This design was run with modified .lib files in place of the original ASAP7 PDK's. Gate delays, capacitances and power were changed (see the excerpt below), so these are not the results of the original ASAP7. The PDK's .lef, .gds and wire RC files are unchanged.

===== src/rtl/ls_ctrl.sv =====
// Load/store sequencing controller: waits for unlocked operands, then runs a
// little-endian byte-serial access on the 8-bit memory port and broadcasts loads.
module ls_ctrl #(
  parameter int                TAG_W    = 4,
  parameter logic [TAG_W-1:0]  UNLOCKED = {TAG_W{1'b1}}
) (
  input  logic              clk,
  input  logic              rst,
  input  logic              rdy,
  input  logic              ls_busy_in,
  input  logic [3:0]        ls_op_in,
  input  logic [31:0]       ls_offset_in,
  input  logic [TAG_W-1:0]  ls_tagx_in,
  input  logic [TAG_W-1:0]  ls_tagy_in,
  input  logic [TAG_W-1:0]  ls_tagw_in,
  input  logic [31:0]       ls_datax_in,
  input  logic [31:0]       ls_datay_in,
  input  logic [4:0]        ls_target_in,
  input  logic              mem_gnt,
  input  logic [7:0]        mem_din,
  output logic              mem_req,
  output logic [31:0]       mem_a,
  output logic [7:0]        mem_dout,
  output logic              mem_wr,
  output logic              busy_ls,
  output logic              en_ls,
  output logic [31:0]       ls_data,
  output logic [TAG_W-1:0]  ls_tag_out,
  output logic [4:0]        ls_target_out
);

  typedef enum logic [2:0] {
    IDLE = 3'd0,
    WAIT = 3'd1,
    ACC  = 3'd2,
    CAP  = 3'd3,
    DONE = 3'd4
  } state_t;

  state_t             state_r, state_s;
  logic [31:0]        addr_r, datay_r, result_r;
  logic [3:0]         op_r;
  logic [TAG_W-1:0]   tagw_r;
  logic [4:0]         target_r;
  logic [2:0]         n_r, k_r, n_s;
  logic               pend_r;
  logic [1:0]         pend_k_r;
  logic               ready_s, last_s;
  logic [31:0]        merged_s, ext_s;

  // Operand readiness and access length of the entry currently offered
  always_comb begin
    ready_s = (ls_tagx_in == UNLOCKED) && (!ls_op_in[3] || (ls_tagy_in == UNLOCKED));
    last_s  = (k_r == (n_r - 3'd1));
    case (ls_op_in[1:0])
      2'b00:   n_s = 3'd1;
      2'b01:   n_s = 3'd2;
      default: n_s = 3'd4;
    endcase
  end

  // Next-state logic
  always_comb begin
    state_s = state_r;
    case (state_r)
      IDLE: if (ls_busy_in) state_s = WAIT; else state_s = IDLE;
      WAIT: if (ready_s) state_s = ACC; else state_s = WAIT;
      ACC: begin
        if (mem_gnt && last_s) state_s = op_r[3] ? DONE : CAP;
        else                   state_s = ACC;
      end
      CAP:     state_s = DONE;
      DONE:    state_s = IDLE;
      default: state_s = IDLE;
    endcase
  end

  // Load value with the in-flight byte merged in, then sign/zero extended
  always_comb begin
    merged_s = result_r;
    if (pend_r) merged_s[{pend_k_r, 3'b000} +: 8] = mem_din;
    else        merged_s = result_r;
    case (op_r[1:0])
      2'b00:   ext_s = op_r[2] ? {24'd0, merged_s[7:0]}  : {{24{merged_s[7]}}, merged_s[7:0]};
      2'b01:   ext_s = op_r[2] ? {16'd0, merged_s[15:0]} : {{16{merged_s[15]}}, merged_s[15:0]};
      default: ext_s = merged_s;
    endcase
  end

  // Memory port drive; the write strobe is suppressed while rdy is low
  always_comb begin
    if (state_r == ACC) begin
      mem_req = 1'b1;
      mem_a   = addr_r + {29'd0, k_r};
      if (op_r[3]) begin
        mem_dout = datay_r[{k_r[1:0], 3'b000} +: 8];
        mem_wr   = rdy;
      end else begin
        mem_dout = 8'd0;
        mem_wr   = 1'b0;
      end
    end else begin
      mem_req  = 1'b0;
      mem_a    = 32'd0;
      mem_dout = 8'd0;
      mem_wr   = 1'b0;
    end
  end

  // State, access context and registered result outputs
  always_ff @(posedge clk) begin
    if (rst) begin
      state_r       <= IDLE;
      addr_r        <= 32'd0;
      datay_r       <= 32'd0;
      result_r      <= 32'd0;
      op_r          <= 4'd0;
      tagw_r        <= '0;
      target_r      <= 5'd0;
      n_r           <= 3'd0;
      k_r           <= 3'd0;
      pend_r        <= 1'b0;
      pend_k_r      <= 2'd0;
      busy_ls       <= 1'b0;
      en_ls         <= 1'b0;
      ls_data       <= 32'd0;
      ls_tag_out    <= '0;
      ls_target_out <= 5'd0;
    end else if (rdy) begin
      state_r <= state_s;
      if ((state_r == WAIT) && ready_s) begin
        addr_r   <= ls_datax_in + ls_offset_in;
        op_r     <= ls_op_in;
        datay_r  <= ls_datay_in;
        tagw_r   <= ls_tagw_in;
        target_r <= ls_target_in;
        n_r      <= n_s;
        k_r      <= 3'd0;
        result_r <= 32'd0;
      end else if ((state_r == ACC) && mem_gnt) begin
        k_r <= k_r + 3'd1;
      end else begin
        k_r <= k_r;
      end
      // A granted load byte arrives on mem_din one cycle later
      pend_r   <= (state_r == ACC) && mem_gnt && !op_r[3];
      pend_k_r <= k_r[1:0];
      if (pend_r) result_r <= merged_s;
      busy_ls <= (state_s == WAIT) || (state_s == ACC) || (state_s == CAP);
      if ((state_s == DONE) && !op_r[3]) begin
        en_ls         <= 1'b1;
        ls_data       <= ext_s;
        ls_tag_out    <= tagw_r;
        ls_target_out <= target_r;
      end else begin
        en_ls         <= 1'b0;
        ls_data       <= 32'd0;
        ls_tag_out    <= '0;
        ls_target_out <= 5'd0;
      end
    end
  end

endmodule

===== config.mk =====
export PLATFORM = asap7
export DESIGN_NAME = ls_ctrl
export DESIGN_NICKNAME = d
export VERILOG_FILES = /design/src/rtl/ls_ctrl.sv
export SDC_FILE = /design/constraint.sdc
export NUM_CORES = 1
export LEC_CHECK = 0
export BUFFER_PORTS_ARGS = -buffer_cell BUFx4_ASAP7_75t_R
export CORE_MARGIN = 2
export CORE_UTILIZATION = 51
export CORNER = TC
export CTS_CLUSTER_DIAMETER = 25
export DETAILED_ROUTE_END_ITERATION = 8
export GPL_TIMING_DRIVEN = 0
export PLACE_DENSITY = 0.75
export SLEW_MARGIN = 10
export SYNTH_ARGS = -nofsm -noshare
export SYNTH_HDL_FRONTEND = slang
export SYNTH_SLANG_ARGS = --single-unit
export TC_NLDM_LIB_FILES = /design/modified/asap7sc7p5t_AO_RVT_TT_nldm_211120.lib /design/modified/asap7sc7p5t_INVBUF_RVT_TT_nldm_220122.lib /design/modified/asap7sc7p5t_OA_RVT_TT_nldm_211120.lib /design/modified/asap7sc7p5t_SIMPLE_RVT_TT_nldm_211120.lib /design/modified/asap7sc7p5t_SEQ_RVT_TT_nldm_220123.lib

===== constraint.sdc =====
# times in ps, capacitances in fF
create_clock -name clk -period 710 [get_ports clk]
set_clock_uncertainty 20 [all_clocks]
set_input_delay 71 -clock clk [delete_from_list [all_inputs] [get_ports clk]]
set_output_delay 71 -clock clk [all_outputs]
set_load 1 [all_outputs]

===== asap7_excerpts/config.mk =====
# Some lines of asap7/config.mk
# The design's config.mk overrides what is set with ?=.
export DONT_USE_CELLS          = *x1p*_ASAP7* *xp*_ASAP7*
export DONT_USE_CELLS          += SDF* ICG*
export PLACE_DENSITY ?= 0.60
export MIN_ROUTING_LAYER       ?= M2
export MIN_CLK_ROUTING_LAYER   ?= M4
export MAX_ROUTING_LAYER       ?= M7

===== asap7_excerpts/tech.lef =====
# Some lines of asap7/lef/asap7_tech_1x_201209.lef
LAYER M2
  TYPE ROUTING ;
  DIRECTION HORIZONTAL ;
  WIDTH 0.018 ;
  PITCH 0.045 0.036 ;
END M2
LAYER M3
  TYPE ROUTING ;
  DIRECTION VERTICAL ;
  PITCH 0.036 ;
  WIDTH 0.018 ;
END M3
LAYER M4
  TYPE ROUTING ;
  DIRECTION HORIZONTAL ;
  PITCH 0.048 ;
  WIDTH 0.024 ;
END M4
LAYER M5
  TYPE ROUTING ;
  DIRECTION VERTICAL ;
  PITCH 0.048 ;
  WIDTH 0.024 ;
END M5
LAYER M6
  TYPE ROUTING ;
  DIRECTION HORIZONTAL ;
  PITCH 0.064 ;
  WIDTH 0.032 ;
END M6
LAYER M7
  TYPE ROUTING ;
  DIRECTION VERTICAL ;
  PITCH 0.064 ;
  WIDTH 0.032 ;
  TYPE ROUTING ;
  DIRECTION VERTICAL ;
END M7
# Some lines of asap7/lef/asap7sc7p5t_28_R_1x_220121a.lef
SITE asap7sc7p5t
  CLASS CORE ;
  SIZE 0.054 BY 0.270 ;
END asap7sc7p5t

===== asap7_excerpts/setRC.tcl =====
# Some lines of asap7/setRC.tcl
# kohm/um and fF/um, for estimates until the routed wires are extracted.
set_layer_rc -layer M2 -resistance 4.62311E-02 -capacitance 1.84542E-01
set_layer_rc -layer M3 -resistance 3.63251E-02 -capacitance 1.53955E-01
set_layer_rc -layer M4 -resistance 2.03083E-02 -capacitance 1.89434E-01
set_layer_rc -layer M5 -resistance 1.93005E-02 -capacitance 1.71593E-01
set_layer_rc -layer M6 -resistance 1.18619E-02 -capacitance 1.76146E-01
set_layer_rc -layer M7 -resistance 1.25311E-02 -capacitance 1.47030E-01
set_wire_rc -signal -resistance 3.23151E-02 -capacitance 1.73323E-01
set_wire_rc -clock -resistance 5.13971E-02 -capacitance 1.44549E-01

===== asap7_excerpts/modified/cells.lib =====
/* Modified .lib (not the original ASAP7 values) */
/* Excerpt of the modified library that the flow read. Cells: for some kinds of gate, the type with
   the most total area after synthesis of run 1. It also covers part of the worst setup path after
   synthesis of run 1. Some of that path's arcs have their delay table, with only the index points
   near the path's slews and loads. Of an arc's conditions, only those that set its delay on the
   path are kept. Further tables are examples, with their first few index points only. All files
   have the units and conditions of the first. Everything else is left out. */
/* /design/modified/asap7sc7p5t_AO_RVT_TT_nldm_211120.lib (modified) */
library (asap7sc7p5t_AO_RVT_TT_nldm_211120) {
  delay_model : table_lookup;
  capacitive_load_unit (1,ff);
  leakage_power_unit : "1pW";
  time_unit : "1ps";
  voltage_unit : "1V";
  nom_voltage : 0.7;
  lu_table_template (delay_template_7x7_x1) {
    variable_1 : input_net_transition;
    variable_2 : total_output_net_capacitance;
  }
  cell (AO211x2_ASAP7_75t_R) {
    area : 0.23328;
    pin (Y) {
      direction : output;
      function : "(A1 * A2) + (B) + (C)";
      max_capacitance : 92.16;
      timing () {
        related_pin : "A2";
        timing_sense : positive_unate;
        timing_type : combinational;
        cell_fall (delay_template_7x7_x1) {
          index_1 ("10, 20, 40");
          index_2 ("5.76, 11.52");
          values ( \
            "64.0476, 82.7895", \
            "68.1182, 86.8544", \
            "74.7952, 93.664" \
          );
        }
      }
    }
    pin (A1) {
      direction : input;
      capacitance : 0.977024;
    }
    pin (A2) {
      direction : input;
      capacitance : 0.920581;
    }
    pin (B) {
      direction : input;
      capacitance : 0.885745;
    }
    pin (C) {
      direction : input;
      capacitance : 0.928659;
    }
  }
  cell (AO21x1_ASAP7_75t_R) {
    area : 0.08748;
    leakage_power () {
      value : 84.9331;
    }
    pin (Y) {
      direction : output;
      function : "(A1 * A2) + (B)";
      max_capacitance : 46.08;
    }
    pin (A1) {
      direction : input;
      capacitance : 0.600507;
    }
    pin (A2) {
      direction : input;
      capacitance : 0.615622;
    }
    pin (B) {
      direction : input;
      capacitance : 0.616396;
    }
  }
}
/* /design/modified/asap7sc7p5t_INVBUF_RVT_TT_nldm_220122.lib (modified) */
library (asap7sc7p5t_INVBUF_RVT_TT_nldm_211120) {
  lu_table_template (delay_template_7x7_x1) {
    variable_1 : input_net_transition;
    variable_2 : total_output_net_capacitance;
  }
  cell (BUFx2_ASAP7_75t_R) {
    area : 0.0729;
    leakage_power () {
      value : 88.6769;
    }
    pin (Y) {
      direction : output;
      function : "A";
      max_capacitance : 92.16;
    }
    pin (A) {
      direction : input;
      capacitance : 0.78539;
    }
  }
  cell (BUFx3_ASAP7_75t_R) {
    area : 0.08748;
    pin (Y) {
      direction : output;
      function : "A";
      max_capacitance : 92.16;
      timing () {
        related_pin : "A";
        timing_sense : positive_unate;
        timing_type : combinational;
        cell_fall (delay_template_7x7_x1) {
          index_1 ("20, 40");
          index_2 ("5.76, 11.52, 23.04");
          values ( \
            "38.3227, 47.2323, 64.6117", \
            "47.1525, 56.328, 73.5435" \
          );
        }
      }
    }
    pin (A) {
      direction : input;
      capacitance : 0.925497;
    }
  }
  cell (INVx1_ASAP7_75t_R) {
    area : 0.04374;
    leakage_power () {
      value : 34.2764;
    }
    pin (Y) {
      direction : output;
      function : "!A";
      max_capacitance : 46.08;
      timing () {
        related_pin : "A";
        timing_sense : negative_unate;
        timing_type : combinational;
        cell_rise (delay_template_7x7_x1) {
          index_1 ("5, 10, 20");
          index_2 ("0.72, 1.44, 2.88");
          values ( \
            "12.7092, 18.1079, 28.6589", \
            "16.0068, 21.3733, 31.8557", \
            "21.3315, 28.0942, 38.9429" \
          );
        }
      }
    }
    pin (A) {
      direction : input;
      capacitance : 0.725316;
    }
  }
}
/* /design/modified/asap7sc7p5t_OA_RVT_TT_nldm_211120.lib (modified) */
library (asap7sc7p5t_OA_RVT_TT_nldm_211120) {
  lu_table_template (delay_template_7x7_x1) {
    variable_1 : input_net_transition;
    variable_2 : total_output_net_capacitance;
  }
  power_lut_template (power_template_7x7_x1) {
    variable_1 : input_transition_time;
    variable_2 : total_output_net_capacitance;
  }
  cell (OA211x2_ASAP7_75t_R) {
    area : 0.11664;
    leakage_power () {
      value : 180.628;
    }
    pin (Y) {
      direction : output;
      function : "(A1 * B * C) + (A2 * B * C)";
      max_capacitance : 92.16;
      timing () {
        related_pin : "A1";
        timing_sense : positive_unate;
        timing_type : combinational;
        cell_rise (delay_template_7x7_x1) {
          index_1 ("5, 10, 20");
          index_2 ("1.44, 2.88, 5.76");
          values ( \
            "39.0738, 45.2922, 55.6745", \
            "41.1666, 47.3928, 57.7627", \
            "45.7636, 51.9673, 62.3067" \
          );
        }
      }
      internal_power () {
        related_pin : "C";
        when : "(!A1 * A2 * B)";
        rise_power (power_template_7x7_x1) {
          index_1 ("5, 10");
          index_2 ("1.44, 2.88");
          values ( \
            "0.118593, 0.122489", \
            "0.117351, 0.121334" \
          );
        }
      }
    }
    pin (A1) {
      direction : input;
      capacitance : 0.707733;
    }
    pin (A2) {
      direction : input;
      capacitance : 0.749517;
    }
    pin (B) {
      direction : input;
      capacitance : 0.571027;
    }
    pin (C) {
      direction : input;
      capacitance : 0.586458;
    }
  }
}
/* /design/modified/asap7sc7p5t_SIMPLE_RVT_TT_nldm_211120.lib (modified) */
library (asap7sc7p5t_SIMPLE_RVT_TT_nldm_211120) {
  lu_table_template (delay_template_7x7_x1) {
    variable_1 : input_net_transition;
    variable_2 : total_output_net_capacitance;
  }
  power_lut_template (power_template_7x7_x1) {
    variable_1 : input_transition_time;
    variable_2 : total_output_net_capacitance;
  }
  cell (AND2x2_ASAP7_75t_R) {
    area : 0.08748;
    leakage_power () {
      value : 95.863;
    }
    pin (Y) {
      direction : output;
      function : "(A * B)";
      max_capacitance : 92.16;
      timing () {
        related_pin : "B";
        timing_sense : positive_unate;
        timing_type : combinational;
        cell_rise (delay_template_7x7_x1) {
          index_1 ("10, 20");
          index_2 ("1.44, 2.88, 5.76");
          values ( \
            "29.6692, 34.7528, 43.5942", \
            "33.967, 39.0131, 47.8808" \
          );
        }
      }
      internal_power () {
        related_pin : "B";
        rise_power (power_template_7x7_x1) {
          index_1 ("5, 10");
          index_2 ("1.44, 2.88, 5.76");
          values ( \
            "0.138327, 0.144589, 0.151001", \
            "0.135655, 0.141848, 0.148408" \
          );
        }
      }
    }
    pin (A) {
      direction : input;
      capacitance : 0.705656;
    }
    pin (B) {
      direction : input;
      capacitance : 0.76843;
    }
  }
  cell (MAJx2_ASAP7_75t_R) {
    area : 0.13122;
    leakage_power () {
      value : 135.682;
    }
    pin (Y) {
      direction : output;
      function : "(A * B) + (A * C) + (B * C)";
      max_capacitance : 92.16;
      timing () {
        related_pin : "C";
        timing_sense : positive_unate;
        timing_type : combinational;
        when : "(!A * B)";
        cell_fall (delay_template_7x7_x1) {
          index_1 ("20, 40");
          index_2 ("1.44, 2.88");
          values ( \
            "39.1916, 43.6017", \
            "45.659, 50.0552" \
          );
        }
      }
    }
    pin (A) {
      direction : input;
      capacitance : 0.902403;
    }
    pin (B) {
      direction : input;
      capacitance : 1.70284;
    }
    pin (C) {
      direction : input;
      capacitance : 1.44811;
    }
  }
  cell (NAND2x1_ASAP7_75t_R) {
    area : 0.08748;
    leakage_power () {
      value : 96.7096;
    }
    pin (Y) {
      direction : output;
      function : "(!A) + (!B)";
      max_capacitance : 46.08;
      timing () {
        related_pin : "A";
        timing_sense : negative_unate;
        timing_type : combinational;
        cell_rise (delay_template_7x7_x1) {
          index_1 ("5, 10, 20");
          index_2 ("0.72, 1.44");
          values ( \
            "20.2353, 26.0155", \
            "23.5804, 29.5503", \
            "30.7139, 36.5713" \
          );
        }
      }
    }
    pin (A) {
      direction : input;
      capacitance : 1.12881;
    }
    pin (B) {
      direction : input;
      capacitance : 1.12898;
    }
  }
  cell (NOR2x1_ASAP7_75t_R) {
    area : 0.08748;
    leakage_power () {
      value : 45.1345;
    }
    pin (Y) {
      direction : output;
      function : "(!A * !B)";
      max_capacitance : 46.08;
      timing () {
        related_pin : "A";
        timing_sense : negative_unate;
        timing_type : combinational;
        cell_rise (delay_template_7x7_x1) {
          index_1 ("5, 10, 20");
          index_2 ("0.72, 1.44");
          values ( \
            "12.155, 15.8294", \
            "14.1242, 17.8276", \
            "17.2507, 21.3716" \
          );
        }
      }
    }
    pin (A) {
      direction : input;
      capacitance : 1.05143;
    }
    pin (B) {
      direction : input;
      capacitance : 1.06804;
    }
  }
  cell (OR3x1_ASAP7_75t_R) {
    area : 0.08748;
    leakage_power () {
      value : 72.1141;
    }
    pin (Y) {
      direction : output;
      function : "(A) + (B) + (C)";
      max_capacitance : 46.08;
    }
    pin (A) {
      direction : input;
      capacitance : 0.597424;
    }
    pin (B) {
      direction : input;
      capacitance : 0.558593;
    }
    pin (C) {
      direction : input;
      capacitance : 0.558881;
    }
  }
  cell (OR4x1_ASAP7_75t_R) {
    area : 0.10206;
    pin (Y) {
      direction : output;
      function : "(A) + (B) + (C) + (D)";
      max_capacitance : 46.08;
      timing () {
        related_pin : "C";
        timing_sense : positive_unate;
        timing_type : combinational;
        cell_fall (delay_template_7x7_x1) {
          index_1 ("20, 40, 80");
          index_2 ("0.72, 1.44, 2.88, 5.76");
          values ( \
            "66.7647, 73.7516, 85.0186, 103.906", \
            "73.3624, 80.3269, 91.5756, 110.425", \
            "83.627, 90.9026, 102.59, 121.886" \
          );
        }
      }
    }
    pin (A) {
      direction : input;
      capacitance : 0.602137;
    }
    pin (B) {
      direction : input;
      capacitance : 0.557374;
    }
    pin (C) {
      direction : input;
      capacitance : 0.553255;
    }
    pin (D) {
      direction : input;
      capacitance : 0.572904;
    }
  }
  cell (XOR2x2_ASAP7_75t_R) {
    area : 0.16038;
    leakage_power () {
      value : 153.149;
    }
    pin (Y) {
      direction : output;
      function : "(A * !B) + (!A * B)";
      max_capacitance : 92.16;
      timing () {
        related_pin : "B";
        timing_sense : negative_unate;
        timing_type : combinational;
        when : "A";
        cell_rise (delay_template_7x7_x1) {
          index_1 ("40, 80");
          index_2 ("1.44, 2.88, 5.76");
          values ( \
            "72.8382, 79.2776, 90.1409", \
            "86.8427, 93.1686, 104.024" \
          );
        }
      }
    }
    pin (A) {
      direction : input;
      capacitance : 0.939254;
    }
    pin (B) {
      direction : input;
      capacitance : 0.991472;
    }
  }
}
/* /design/modified/asap7sc7p5t_SEQ_RVT_TT_nldm_220123.lib (modified) */
library (asap7sc7p5t_SEQ_RVT_TT_nldm_220123) {
  lu_table_template (delay_template_7x7) {
    variable_1 : input_net_transition;
    variable_2 : total_output_net_capacitance;
  }
  power_lut_template (passive_power_template_7x1) {
    variable_1 : input_transition_time;
  }
  cell (DFFHQNx1_ASAP7_75t_R) {
    area : 0.2916;
    leakage_power () {
      value : 243.521;
    }
    pin (QN) {
      direction : output;
      function : "IQN";
      max_capacitance : 46.08;
      timing () {
        related_pin : "CLK";
        timing_sense : non_unate;
        timing_type : rising_edge;
        cell_fall (delay_template_7x7) {
          index_1 ("5, 10");
          index_2 ("2.88, 5.76");
          values ( \
            "61.8921, 74.9398", \
            "63.7173, 76.7653" \
          );
        }
      }
    }
    pin (CLK) {
      direction : input;
      capacitance : 0.484231;
      internal_power () {
        when : "(!D * !QN)";
        fall_power (passive_power_template_7x1) {
          index_1 ("5, 10, 20");
          values ( \
            "0.556622, 0.553293, 0.547571" \
          );
        }
      }
    }
    pin (D) {
      direction : input;
      capacitance : 0.569998;
    }
    ff (IQN,IQNN) {
      clocked_on : "CLK";
      next_state : "!D";
    }
  }
}

# results with the modified .lib
Word level (Yosys, flattened, before mapping) --
Index checks and enable logic that the tools add are counted.
Operators by class: $add $sub $neg 5, eq/ne operators 12, shift-type cells 3, mux-type cells 25, reductions and logical operators 19
Operators by type and width (number):
- 32-bit 2-to-1 mux | 7
- 32-bit case mux with 2 select lines | 1
- 32-bit by 3-bit adder with 32-bit output | 1
- 32-bit adder | 1
- 32-bit bitwise mux | 1
- 8-bit by 7-bit variable shift with 32-bit output (first input constant) | 1
- 32-bit by 6-bit indexed part select with 8-bit output | 1
- 8-bit by 7-bit indexed part select with 32-bit output | 1
- 8-bit 2-to-1 mux | 2
- 3-bit by 2-bit == test with 1-bit output (second input constant) | 4
- 3-bit 2-to-1 mux | 4
- 3-bit case mux with 4 select lines | 1
- 4-bit == test (second input constant) | 2
- 5-bit negation with 7-bit output | 1
- 3-bit by 1-bit == test with 1-bit output (second input constant) | 2
- 1-bit logical AND | 6
- 3-bit case mux with 2 select lines | 1
- 2-bit AND reduction | 3
- 1-bit 2-to-1 mux | 5
- 5-bit 2-to-1 mux | 1
- 2-bit by 1-bit == test with 1-bit output (second input constant) | 2
- 2-bit logical NOT | 2
- 4-bit 2-to-1 mux | 1
- 2-bit nonzero test | 2
- 8 further kinds | 11
Word-level totals: register bits after elaboration 164, input port bits 130, output and inout port bits 85, word-level logic and storage cells 80

Longest topological paths before layout --
Gate-level depths: netlist of run 1.
depth in word-level cells 8, mapped depth 10, gate-level depth less buffers 8

Least setup slack after synthesis of run 1 --
Ideal clock, no wire load.
kind register to output, from register k_r[0], to output port mem_a[20], arrival time 564.0 ps, required time 619.0 ps, slack 55.0 ps, stages on the path, launching flop included 9, path buffers 1, cells stage by stage DFFHQNx1 > OR2x2 > MAJx2 > AO211x2 > OR4x1 > BUFx3 > OR4x1 > XOR2x2 > AND2x2
Between the ends: cells in the longest elaborated chain, start to end 2
RTL lines:
- start, declared | line 45 | logic [2:0] n_r, k_r, n_s;
- start signal, assigned | line 141 | k_r <= k_r + 3'd1;
- start signal, assigned | line 143 | k_r <= k_r;
- 32-bit by 3-bit adder with 32-bit output | line 94 | mem_a = addr_r + {29'd0, k_r};
- 32-bit 2-to-1 mux | line 92 | if (state_r == ACC) begin
- end, declared | line 22 | output logic [31:0] mem_a,
No other way between the ends.

Worst setup path in the final report of run 1 --
from register addr_r[21], to output port mem_a[27]
Between the ends: cells in the longest elaborated chain, start to end 2
RTL lines:
- start, declared | line 41 | logic [31:0] addr_r, datay_r, result_r;
- start signal, assigned | line 132 | addr_r <= ls_datax_in + ls_offset_in;
- 32-bit by 3-bit adder with 32-bit output | line 94
- 32-bit 2-to-1 mux | line 92
No other way between the ends.

Cells and area after synthesis of run 1, for the excerpt's cell types --
Instances and area:
- DFFHQNx1 | number 163, area of all instances 47.531 um^2
- AND2x2 | number 141, area of all instances 12.335 um^2
- OA211x2 | number 91, area of all instances 10.614 um^2
- NAND2x1 | number 114, area of all instances 9.973 um^2
- AO21x1 | number 89, area of all instances 7.786 um^2
- XOR2x2 | number 45, area of all instances 7.217 um^2
- BUFx2 | number 75, area of all instances 5.468 um^2
- NOR2x1 | number 60, area of all instances 5.249 um^2
- INVx1 | number 111, area of all instances 4.855 um^2
- MAJx2 | number 29, area of all instances 3.805 um^2
- OR3x1 | number 40, area of all instances 3.499 um^2
- OR4x1 | number 14, area of all instances 1.429 um^2
- AO211x2 | number 6, area of all instances 1.400 um^2
- BUFx3 | number 4, area of all instances 0.350 um^2
- other types (27) | number 350, area of all instances 41.713 um^2
- total | number 1332, area of all instances 163.223 um^2

Worst setup path after synthesis of run 1, arc by arc --
Ideal clock, no wire load.
Start of the path: kind register to output, launch clock arrival 0.0 ps
Arc by arc:
- DFFHQNx1 | arc CLK->QN, edges rise->fall, slew at the input 0.0 ps, fanout 7, output load 5.16 fF, arc delay 70.4 ps, arrival at the output 70.4 ps
- OR2x2 | arc B->Y, edges fall->fall, slew at the input 51.8 ps, fanout 2, output load 2.17 fF, arc delay 64.2 ps, arrival at the output 134.6 ps
- MAJx2 | arc C->Y, edges fall->fall, slew at the input 25.4 ps, fanout 2, output load 1.54 fF, arc delay 41.2 ps, arrival at the output 175.8 ps
- AO211x2 | arc A2->Y, edges fall->fall, slew at the input 15.9 ps, fanout 9, output load 6.69 fF, arc delay 69.5 ps, arrival at the output 245.3 ps
- OR4x1 | arc C->Y, edges fall->fall, slew at the input 52.4 ps, fanout 1, output load 0.93 fF, arc delay 78.6 ps, arrival at the output 323.8 ps
- BUFx3 | arc A->Y, edges fall->fall, slew at the input 27.8 ps, fanout 10, output load 7.48 fF, arc delay 44.5 ps, arrival at the output 368.3 ps
- OR4x1 | arc C->Y, edges fall->fall, slew at the input 29.5 ps, fanout 3, output load 3.15 fF, arc delay 89.9 ps, arrival at the output 458.2 ps
- XOR2x2 | arc B->Y, edges fall->rise, slew at the input 52.8 ps, fanout 1, output load 0.77 fF, arc delay 74.3 ps, arrival at the output 532.6 ps
- AND2x2 | arc B->Y, edges rise->rise, slew at the input 17.7 ps, fanout 1, output load 1.00 fF, arc delay 31.4 ps, arrival at the output 564.0 ps
At the end point: arrival time 564.0 ps, required time 619.0 ps, slack 55.0 ps

# results with the modified .lib
==> metrics.md, run 1 <==
| Metric | Value |
|---|---|
| Xor-xnor portion of the synthesized cell area | 0.06092 |
| Required time worst endpoint | 619 ps |
| Kind of end point of the critical path | primary output |
| H-tree depth | 4 |
| Flip-flop cell with the highest count after synthesis | DFFHQNx1 |
| Count of buffers inserted at the top-level ports | 212 |
| Die area | 479.1 µm² |
| Mean post-synth cell area | 0.1225 µm² |
| Number of pins exceeding their max-slew limit in the final report | 0 |
| Total Routed Length | 4.425 mm |
| Worst-case register-to-register setup slack | 87 ps |
| WL M3 | 2.189 mm |
| Synth Register Bits | 163 |
| Initial DRT Pass Iterations | 4 |
| Worst setup path category | reg2out |
| Clock latency on the worst-skew pair | 142 ps |
| Kind of start point of the critical path | flop |
| Vias in the first global route | 12600 |
| Final instance area | 203.5 µm² |
| Largest net degree at the start of global routing | 17 |
| Clock transition at the register clock pins on the worst setup and hold paths after CTS | 28 ps |
| Per-cell routed wire length | 2.429 µm |
| Run status | complete, but fails checks |
| Net switching power figure | 193.7 µW |
| DRC violations left | 0 |
| Worst Path Arrival | 711 ps |
| Switching share of power | 0.3364 |
| Destination of the worst hold path | result_r[20] |
| Count of clock tree sinks | 163 |
| Uppermost layer routed | M5 |
| Number of buffers created by CTS | 17 |
| Proportion of layout cells with a drive suffix above 1 | 0.5266 |
| Main combinational cell family by area after synthesis | compound AO/OA/AOI/OAI gates |
| Min Hold Slack | 12.52 ps |
| Initial standard-cell utilization of the core | 0.5219 |
| Peak fanout along the critical path | 3 |
| Total power | 575.9 µW |
| Warnings, synthesis | 1 |
| Syn_nets | 1464 |
| Layout overhead on the synthesized area | 24.68% |
| Highest attainable clock frequency | 1.248 GHz |
| Number of distinct standard cells referenced by the synthesized netlist | 41 |
| Failing checks | setup timing |
| Power Internal | 381.9 µW |
| M2 Routed Length | 1.536 mm |
| Ant diodes | 0 |
| Arithmetic-cell share of the synthesized area counting full adders, half adders and majority gates | 0.02582 |
| Post-synthesis simple-gate area fraction | 0.2661 |
| Proportion of power drawn by combinational gates | 0.216 |
| Total via count in the routed design | 13710 |
| Final-report setup violation count | 22 |
| Setup slack at placement | -10.83 ps |
| DIE WIDTH | 21.89 µm |
| Max_cap viols | 0 |
| Die span in y | 21.89 µm |
| Startpoint of the worst hold path | mem_din[4] |
| Proportion of synthesized flip-flops having asynchronous set or reset | 0 |
| Min setup slack post-route | -91.58 ps |
| CTS tree | built |
| Worst supply voltage drop on vdd | 1.690 mV |
| Placed Area | 188.7 µm² |
| FILL cells | 1712 |
| M4 layer wire length in the routed design | 500 µm |
| Utilization after layout | 0.6507 |
| Final Net Count | 1811 |
| Static power due to leakage | 174.7 nW |
| Boundary pin count | 215 |
| Setup repair after global routing missed its margin | true |
| Detail-routed via count per cell | 7.525 |
| Final critical-path required period | 801.6 ps |
| Clock root buffer master | BUFx4 |
| Power density over the cells | 2830 nW/µm² |
| Max-slew headroom | 0.4573 |
| Routability-driven placement congestion ratio | 0.5816 |
| Post-Syn Instances | 1332 |
| RR Endpoint | ls_data[24] |
| Compound-Gate Fraction of Synth Area | 0.2902 |
| Power share of the sequential group | 0.460 |
| Proportion of power drawn by the clock network | 0.325 |
| CTS max path bufs | 2 |
| Final period utilization | 1.129 |
| Worst min-delay path category | in2reg |
| Number of DRC markers in iteration 0 | 276 |
| Summed instance area of the synthesized netlist | 163.2 µm² |
| Area of the core region | 312.7 µm² |
| Sequential area share after synthesis | 0.2912 |
| Tightest Pin Transition | 173.7 ps |
| Worst reg2reg path depth | 9 |
| Worst reg2reg startpoint | pend_k_r[0] |
| Wire length of the first global-routing pass | 6.706 mm |
| Total routing usage reported by global routing | 0.1087 |
| Number of nets with antenna violations after routing | 0 |
| Remaining global-route overflow | 0 |
| Placement Rows | 65 |
| Hold Path Cell Cnt | 3 |
| Post-detail-place hpwl | 3.498 mm |
| Count of endpoints failing hold in the final timing report | 0 |
worst max-delay path by stage:
stage / start / end / slack [ps] / cells past startpoint
finish: addr_r[21] / mem_a[27] / -92 / 8
global route: addr_r[17] / mem_a[27] / -108 / 8
global placement: k_r[0] / mem_a[20] / -10 / 9
CTS: addr_r[17] / mem_a[27] / -101 / 8
floorplan: k_r[0] / mem_a[20] / 55 / 8
detailed placement: k_r[0] / mem_a[20] / -11 / 9
Yosys cell counts (14+ instances only):
cell type | instances | area (µm²)
AND2x2 | 141 | 12.33
AND3x1 | 55 | 4.811
AND4x1 | 17 | 1.735
AO21x1 | 89 | 7.786
AO221x1 | 18 | 2.624
AO32x1 | 16 | 1.866
AOI21x1 | 20 | 2.333
BUFx2 | 75 | 5.468
DFFHQNx1 | 163 | 47.53
INVx1 | 111 | 4.855
MAJx2 | 29 | 3.805
NAND2x1 | 114 | 9.973
NOR2x1 | 60 | 5.249
OA211x2 | 91 | 10.61
OA21x2 | 75 | 7.655
OAI21x1 | 20 | 2.333
OAI22x1 | 34 | 4.957
OR2x2 | 23 | 2.012
OR3x1 | 40 | 3.499
OR4x1 | 14 | 1.429
XNOR2x2 | 17 | 2.726
XOR2x2 | 45 | 7.217
state kept, by name (all words and copies together), names as in the netlist, 2 cells and up:
register	flops
addr_r	32
datay_r	32
k_r	3
ls_data	32
ls_tag_out	4
ls_target_out	5
n_r	2
op_r	4
pend_k_r	2
result_r	32
state_r	3
tagw_r	4
target_r	5
logic make-up (layout without fill, tap and decap cells):
kind of cell | count (synthesis) | in the layout
compound gates | 405 | 405
xor+xnor | 62 | 62
fa+ha+maj | 31 | 31
buf+inv | 191 | 551
flops | 163 | 163
simple gates | 480 | 480
per-stage QoR:
step	setup TNS, ps	instances
after floorplan	0	1332
after global placement	-9.848	1674
after detailed placement	-10.83	1674
after CTS	-1191	1821
after global routing	-1504	1822
final	-1114	1822
area by class of cell:
type / count / area (µm²) / area share
inverters: 112 / 5.001 / 0.02457
clock inverters: 10 / 0.8165 / 0.004012
flip-flops and latches: 163 / 47.56 / 0.2337
well taps: 130 / 3.791 / 0.01863
plain buffers: 79 / 5.890 / 0.02894
multi-input cells: 978 / 105.3 / 0.5176
repair buffers: 328 / 31.17 / 0.1532
clock buffers: 22 / 3.951 / 0.01942
layout by cell type (no fill, tap or decap), types with 10 or more instances in the layout:
cell and count:
XNOR2x2 17, AND2x2 140, BUFx4 191, OAI22x1 34, AND4x1 17, OA211x2 91, BUFx10 16, OA21x2 75
AO32x1 16, OR4x1 14, DFFHQNx1 161, OR2x2 21, AND3x1 52, BUFx4f 14, MAJx2 29, NOR2x1 60
OAI21x1 20, OR3x1 38, BUFx3 27, INVx4 10, AO221x1 18, BUFx6f 11, XOR2x2 45, BUFx2 164
NAND2x1 113, AO21x1 89, AO22x1 12, INVx1 110, AOI211x1 11, AOI21x1 20
worst max-delay path, cell delays in order, from the launching register on:
cell      delay [ps]
DFFHQNx1          63
OR5x1             92
OR4x1             72
OR3x1             55
OR3x1             64
OR4x1             96
OAI21x1           37
AOI21x1           36
BUFx5             50
layer usage:
metal	vias to the layer above	global-route usage
M1	5362	-
M2	7243	0.2266
M3	938	0.2297
M4	167	0.03666
M5	0	0.03320
M6	0	0
M7	-	0
power by group through the flow:
stage                     sequential (mW)  combinational (mW)  clock (mW)
after floorplan                     0.276              0.0842           0
final                               0.265               0.124       0.187
after global routing                0.265               0.129       0.195
after global placement              0.276               0.116           0
after detailed placement            0.276               0.117           0
after CTS                           0.265               0.124       0.188
repair_timing:
action | CTS | global route
endpoints found under the setup margin | 24 | 25
resized for setup | 48 | 7
setup buffers | 25 | 1
hold buffers | 90 | 0
pin swaps | 36 | 25
endpoints found under the hold margin | 47 | 0
(Power assumes the default switching activity.)
==> run 2: changes to the inputs <==
TNS_END_PERCENT = 10   (was not set)
# results with the modified .lib
==> metrics.md, run 2 (same netlist as run 1, synthesis figures left out) <==
| Metric | Value |
|---|---|
| Initial DRT Pass Iterations | 4 (unchanged) |
| Proportion of power drawn by the clock network | 0.325 (about the same) |
| Clock latency on the worst-skew pair | 143 ps (about the same) |
| Max_cap viols | 0 (unchanged) |
| Static power due to leakage | 171.7 nW (-1.7%) |
| DP Cell Count | 1674 (unchanged) |
| Post-detail-place hpwl | 3.498 mm (unchanged) |
| Vias in the first global route | 12560 (-0.31%) |
| Peak fanout along the critical path | 3 (unchanged) |
| Proportion of power drawn by combinational gates | 0.215 (about the same) |
| Power share of the sequential group | 0.459 (about the same) |
| Count of placed standard cells in the final layout, fillers left out | 1812 (-0.55%) |
| Power density over the cells | 2854 nW/µm² (+0.87%) |
| Global-route M2 utilization | 0.2253 (-0.001308) |
| CTS max path bufs | 2 (unchanged) |
| Min Hold Slack | 12.56 ps (+0.03740 ps) |
| Remaining global-route overflow | 0 (unchanged) |
| CTS tree | built |
| Final critical-path required period | 804.9 ps (+3.311 ps) |
| Layout overhead on the synthesized area | 23.68% |
| Power Internal | 381.9 µW (about the same) |
| Worst min-delay path category | in2reg |
| Worst Path Arrival | 714 ps (+3 ps) |
| Most frequent standard cell in the layout excluding fill and tap cells | BUFx4 |
| Delay contributed by the slowest stage of the critical path | 97 ps (about the same) |
| Ant diodes | 0 (unchanged) |
| Count of clock tree sinks | 163 (unchanged) |
| Final-report setup violation count | 20 (-9.1%) |
| Combined buffer and inverter count along the critical path | 1 (unchanged) |
| Placement Rows | 65 (unchanged) |
| Proportion of layout cells with a drive suffix above 1 | 0.5214 (-0.005193) |
| Largest net degree at the start of global routing | 17 (unchanged) |
| Clock transition at the register clock pins on the worst setup and hold paths after CTS | 28 ps (about the same) |
| Number of pins exceeding their max-slew limit in the final report | 0 (unchanged) |
| Setup TNS Final | -1154 ps (-40.43 ps) |
| Count of endpoints failing hold in the final timing report | 0 (unchanged) |
| Slowest cell on the critical path | OR4x1 |
| Number of nets with antenna violations after routing | 0 (unchanged) |
| Per-cell routed wire length | 2.431 µm (about the same) |
| Wire length of the first global-routing pass | 6.675 mm (-0.46%) |
| Die area | 479.1 µm² (unchanged) |
| Min setup slack post-route | -94.89 ps (-3.311 ps) |
| Max-slew headroom | 0.4572 (about the same) |
| Clock root buffer master | BUFx4 |
| Total power | 576.2 µW (about the same) |
| Detail-routed via count per cell | 7.539 (+0.19%) |
| DIE WIDTH | 21.89 µm (unchanged) |
| Failing checks | setup timing |
| Utilization after layout | 0.6455 (-0.005222) |
| Tightest Pin Transition | 173.7 ps (+0.04294 ps) |
| Kind of start point of the critical path | flop |
| Worst supply voltage drop on vdd | 1.693 mV (+0.20%) |
| Kind of cell adding the most delay to the critical path | simple AND/OR/NAND/NOR gates |
| Routability-driven placement congestion ratio | 0.5816 (unchanged) |
| Number of DRC markers in iteration 0 | 324 (+17%) |
| H-tree depth | 4 (unchanged) |
| Area of the core region | 312.7 µm² (unchanged) |
| Setup repair after global routing missed its margin | true |
| Required time worst endpoint | 619 ps (about the same) |
| Total routing usage reported by global routing | 0.1082 (-0.0005222) |
| Kind of end point of the critical path | primary output |
| Highest-count cells in the layout ignoring fill and taps | 206 x BUFx4, 164 x BUFx2, 161 x DFFHQNx1 |
| Final Net Count | 1801 (-0.55%) |
| Die span in y | 21.89 µm (unchanged) |
| Worst setup path category | reg2out |
| Net switching power figure | 194.1 µW (+0.19%) |
| Total Routed Length | 4.405 mm (-0.45%) |
| Count of buffers inserted at the top-level ports | 212 (unchanged) |
| Total via count in the routed design | 13660 (-0.36%) |
| Initial standard-cell utilization of the core | 0.5219 (unchanged) |
| Busiest metal layer after global routing | M3 |
| Switching share of power | 0.3369 (+0.0004262) |
| Highest attainable clock frequency | 1.242 GHz (-0.41%) |
| Boundary pin count | 215 (unchanged) |
| Global routing M3 resource utilization | 0.2292 (-0.0004930) |
| Final period utilization | 1.134 (+0.004663) |
| Fraction of M4 tracks used by global routing | 0.03714 (+0.0004823) |
| Worst-path cell chain | OR5x1 > OR4x1 > OR3x1 > OR3x1 > OR4x1 > OAI21x1 > AOI21x1 > BUFx5 |
| Run status | complete, but fails checks |
| Number of buffers created by CTS | 17 (unchanged) |
| DRC violations left | 0 (unchanged) |
[run 2: cell types whose count changed in the layout (fill, tap and decap cells not counted), sizes merged]
cell	delta
BUF	-10
[run 2: layout make-up]
cell class | count | area (µm²)
Clock inverter | 10 | 0.8165
Multi-Input combinational cell | 978 | 105.1
Tap cell | 130 | 3.791
Sequential cell | 163 | 47.56
Timing Repair Buffer | 318 | 29.82
Clock buffer | 22 | 3.951
Fill cell | 1735 | 110.9
Buffer | 79 | 5.890
Inverter | 112 | 4.957
[run 2: routing by layer]
layer	wire, µm	vias up	part of all wire
M6	0	0	0
M1	-	5342	-
M7	0	-	0
M5	196	0	0.044
M4	501	168	0.11
M3	2182	909	0.50
M2	1524	7242	0.35
[run 2: worst register-to-register path, delay by kind of cell, from the launching register on]
family,cells,stage delay [ps]
AOI/OAI and AO/OA,4,224
and+or+nand+nor,3,196
buffers and inverters,2,112
DFF,1,55
[run 2: worst paths after layout]
path / startpoint / to / slack [ps] / cells past startpoint
setup / recovery: addr_r[21] / mem_a[27] / -95 / 8
hold / removal: mem_din[4] / result_r[20] / 13 / 3
setup reg to reg: pend_k_r[0] / ls_data[24] / 86 / 9
hold reg to reg: ls_data[1] / ls_data[1] / 70 / 2
[run 2: per-stage QoR]
step | cell area (µm²) | worst slack [ps]
after floorplan | 163.2 | 54.98
after global placement | 188.7 | -9.848
after detailed placement | 188.7 | -10.83
after CTS | 201.8 | -101.1
after global routing | 201.9 | -107.1
final | 201.9 | -94.89
[run 2: power groups by stage]
stage | sequential (mW) | combinational [mW] | clock, mW
3_3_place_gp | 0.276 | 0.116 | 0
4_1_cts | 0.265 | 0.124 | 0.188
3_5_place_dp | 0.276 | 0.117 | 0
2_1_floorplan | 0.276 | 0.0842 | 0
6_report | 0.265 | 0.124 | 0.187
5_1_grt | 0.265 | 0.129 | 0.195
[run 2: timing repair]
item	CTS	global route
gates resized for setup	19	4
endpoints found under the setup margin	24	23
setup buffers	16	0
hold buffers	90	0
pin swaps	19	4
endpoints found under the hold margin	47	0
==> run 3: changes to the inputs <==
SKIP_CTS_REPAIR_TIMING = 1   (was not set)
# results with the modified .lib
==> metrics.md, run 3 (same netlist as run 1, synthesis figures left out) <==
| Metric | Value |
|---|---|
| Vias in the first global route | 11980 (-4.7%) |
| Final Net Count | 1805 (+0.22%) |
| Total Routed Length | 4.385 mm (-0.45%) |
| Combined buffer and inverter count along the critical path | 1 (unchanged) |
| H-tree depth | 4 (unchanged) |
| Count of buffers inserted at the top-level ports | 212 (unchanged) |
| Post-detail-place hpwl | 3.498 mm (unchanged) |
| Area of the core region | 312.7 µm² (unchanged) |
| Number of nets with antenna violations after routing | 0 (unchanged) |
| Ant diodes | 0 (unchanged) |
| Worst-case register-to-register setup slack | 87 ps (about the same) |
| Final critical-path required period | 848.1 ps (+43.19 ps) |
| Worst min-delay path category | in2reg |
| Wire length of the first global-routing pass | 6.459 mm (-3.2%) |
| Static power due to leakage | 172.2 nW (+0.24%) |
| DIE WIDTH | 21.89 µm (unchanged) |
| Placed Area | 188.7 µm² (unchanged) |
| Proportion of layout cells with a drive suffix above 1 | 0.5231 (+0.001729) |
| Boundary pin count | 215 (unchanged) |
| Count of endpoints failing hold in the final timing report | 0 (unchanged) |
| Largest net degree at the start of global routing | 17 (unchanged) |
| Highest attainable clock frequency | 1.179 GHz (-5.1%) |
| Worst setup path category | reg2out |
| Delay contributed by the slowest stage of the critical path | 108 ps (+11 ps) |
| Required time worst endpoint | 619 ps (about the same) |
| Kind of end point of the critical path | primary output |
| Per-cell routed wire length | 2.415 µm (-0.67%) |
| Power density over the cells | 2846 nW/µm² (-0.29%) |
| Die span in y | 21.89 µm (unchanged) |
| Max-slew headroom | 0.4546 (-0.002579) |
| Clock latency on the worst-skew pair | 142 ps (about the same) |
| Highest-count cells in the layout ignoring fill and taps | 207 x BUFx4, 165 x BUFx2, 160 x DFFHQNx1 |
| Detail-routed via count per cell | 7.510 (-0.38%) |
| Failing checks | setup timing |
| Final instance area | 202.2 µm² (+0.14%) |
| Max_cap viols | 0 (unchanged) |
| Final-report setup violation count | 19 (-5.0%) |
| Total via count in the routed design | 13640 (-0.16%) |
| Utilization after layout | 0.6464 (+0.0009330) |
| Slowest cell on the critical path | OR4x1 |
| Clock root buffer master | BUFx4 |
| CTS tree | built |
| Tightest Pin Transition | 174.5 ps (+0.8253 ps) |
| Final period utilization | 1.194 (+0.06082) |
| Setup repair after global routing missed its margin | true |
| Worst-path cell chain | OR5x1 > OR4x1 > OR3x1 > OR3x1 > OR4x1 > OAI21x1 > AOI21x1 > BUFx4f |
| Count of clock tree sinks | 163 (unchanged) |
| FILL cells | 1722 (-0.75%) |
| Initial standard-cell utilization of the core | 0.5219 (unchanged) |
| Kind of start point of the critical path | flop |
| Min setup slack post-route | -138.1 ps (-43.19 ps) |
| Number of pins exceeding their max-slew limit in the final report | 0 (unchanged) |
| Die area | 479.1 µm² (unchanged) |
| Number of DRC markers in iteration 0 | 304 (-6.2%) |
| Layout overhead on the synthesized area | 23.86% |
| Routability-driven placement congestion ratio | 0.5816 (unchanged) |
| Number of buffers created by CTS | 17 (unchanged) |
| CTS max path bufs | 2 (unchanged) |
| DRC violations left | 0 (unchanged) |
| Remaining global-route overflow | 0 (unchanged) |
| Worst supply voltage drop on vdd | 1.694 mV (about the same) |
| Total routing usage reported by global routing | 0.1048 (-0.003386) |
| Run status | complete, but fails checks |
| Peak fanout along the critical path | 4 (+1) |
| Kind of cell adding the most delay to the critical path | simple AND/OR/NAND/NOR gates |
| Placement Rows | 65 (unchanged) |
| Clock transition at the register clock pins on the worst setup and hold paths after CTS | 27 ps (about the same) |
| Initial DRT Pass Iterations | 4 (unchanged) |
| Worst Path Arrival | 757 ps (+43 ps) |
| Most frequent standard cell in the layout excluding fill and tap cells | BUFx4 |
[run 3: changes by cell type in the layout (fill, tap and decap cells not counted), sizes merged]
cell,change
BUF,+4
[run 3: report_power, final]
part,total [mW],internal [mW],switching [mW]
registers,0.265,0.263,0.00135
logic,0.124,0.0492,0.0747
clock network,0.187,0.0695,0.117
[run 3: metal layers]
layer	vias up	global-route usage	routed length, µm
M1	5350	-	-
M2	7190	0.2211	1513
M3	937	0.2172	2147
M4	162	0.03746	513
M5	0	0.03254	210
M6	0	0	0
M7	-	0	0
[run 3: worst paths after layout]
check	startpoint	endpoint	cells after the start
setup / recovery	addr_r[20]	mem_a[27]	8
hold / removal	mem_din[4]	result_r[20]	3
setup reg to reg	pend_k_r[0]	ls_data[24]	9
hold reg to reg	ls_data[1]	ls_data[1]	2
[run 3: stage by stage]
stage / total power, mW / std cells / TNS [ps] / setup slack [ps] / hold slack, ps
6_report: 0.5754 / 1816 / -1450 / -138.1 / 13.00
4_1_cts: 0.5695 / 1706 / -2366 / -165.8 / -34.81
2_1_floorplan: 0.3602 / 1332 / 0 / 54.98 / 67.03
3_5_place_dp: 0.3931 / 1674 / -10.83 / -10.83 / 70.23
5_1_grt: 0.5888 / 1816 / -1822 / -149.1 / 8.121
3_3_place_gp: 0.3924 / 1674 / -9.848 / -9.848 / 69.61
[run 3: final cells by class]
class	count	area, µm²	share of cell area
well taps	130	3.791	0.01875
inverters	112	4.957	0.02452
repair buffers	322	30.14	0.1491
clock inverters	10	0.8165	0.004039
clock buffers	22	3.951	0.01954
plain buffers	79	5.890	0.02914
multi-input cells	978	105.0	0.5196
flip-flops and latches	163	47.57	0.2353
[run 3: worst min-delay path: cells and delay by family]
family,cells,cell delay [ps]
AND/OR/NAND/NOR,1,28
buffers and inverters,1,41
AO/OA/AOI/OAI,1,49
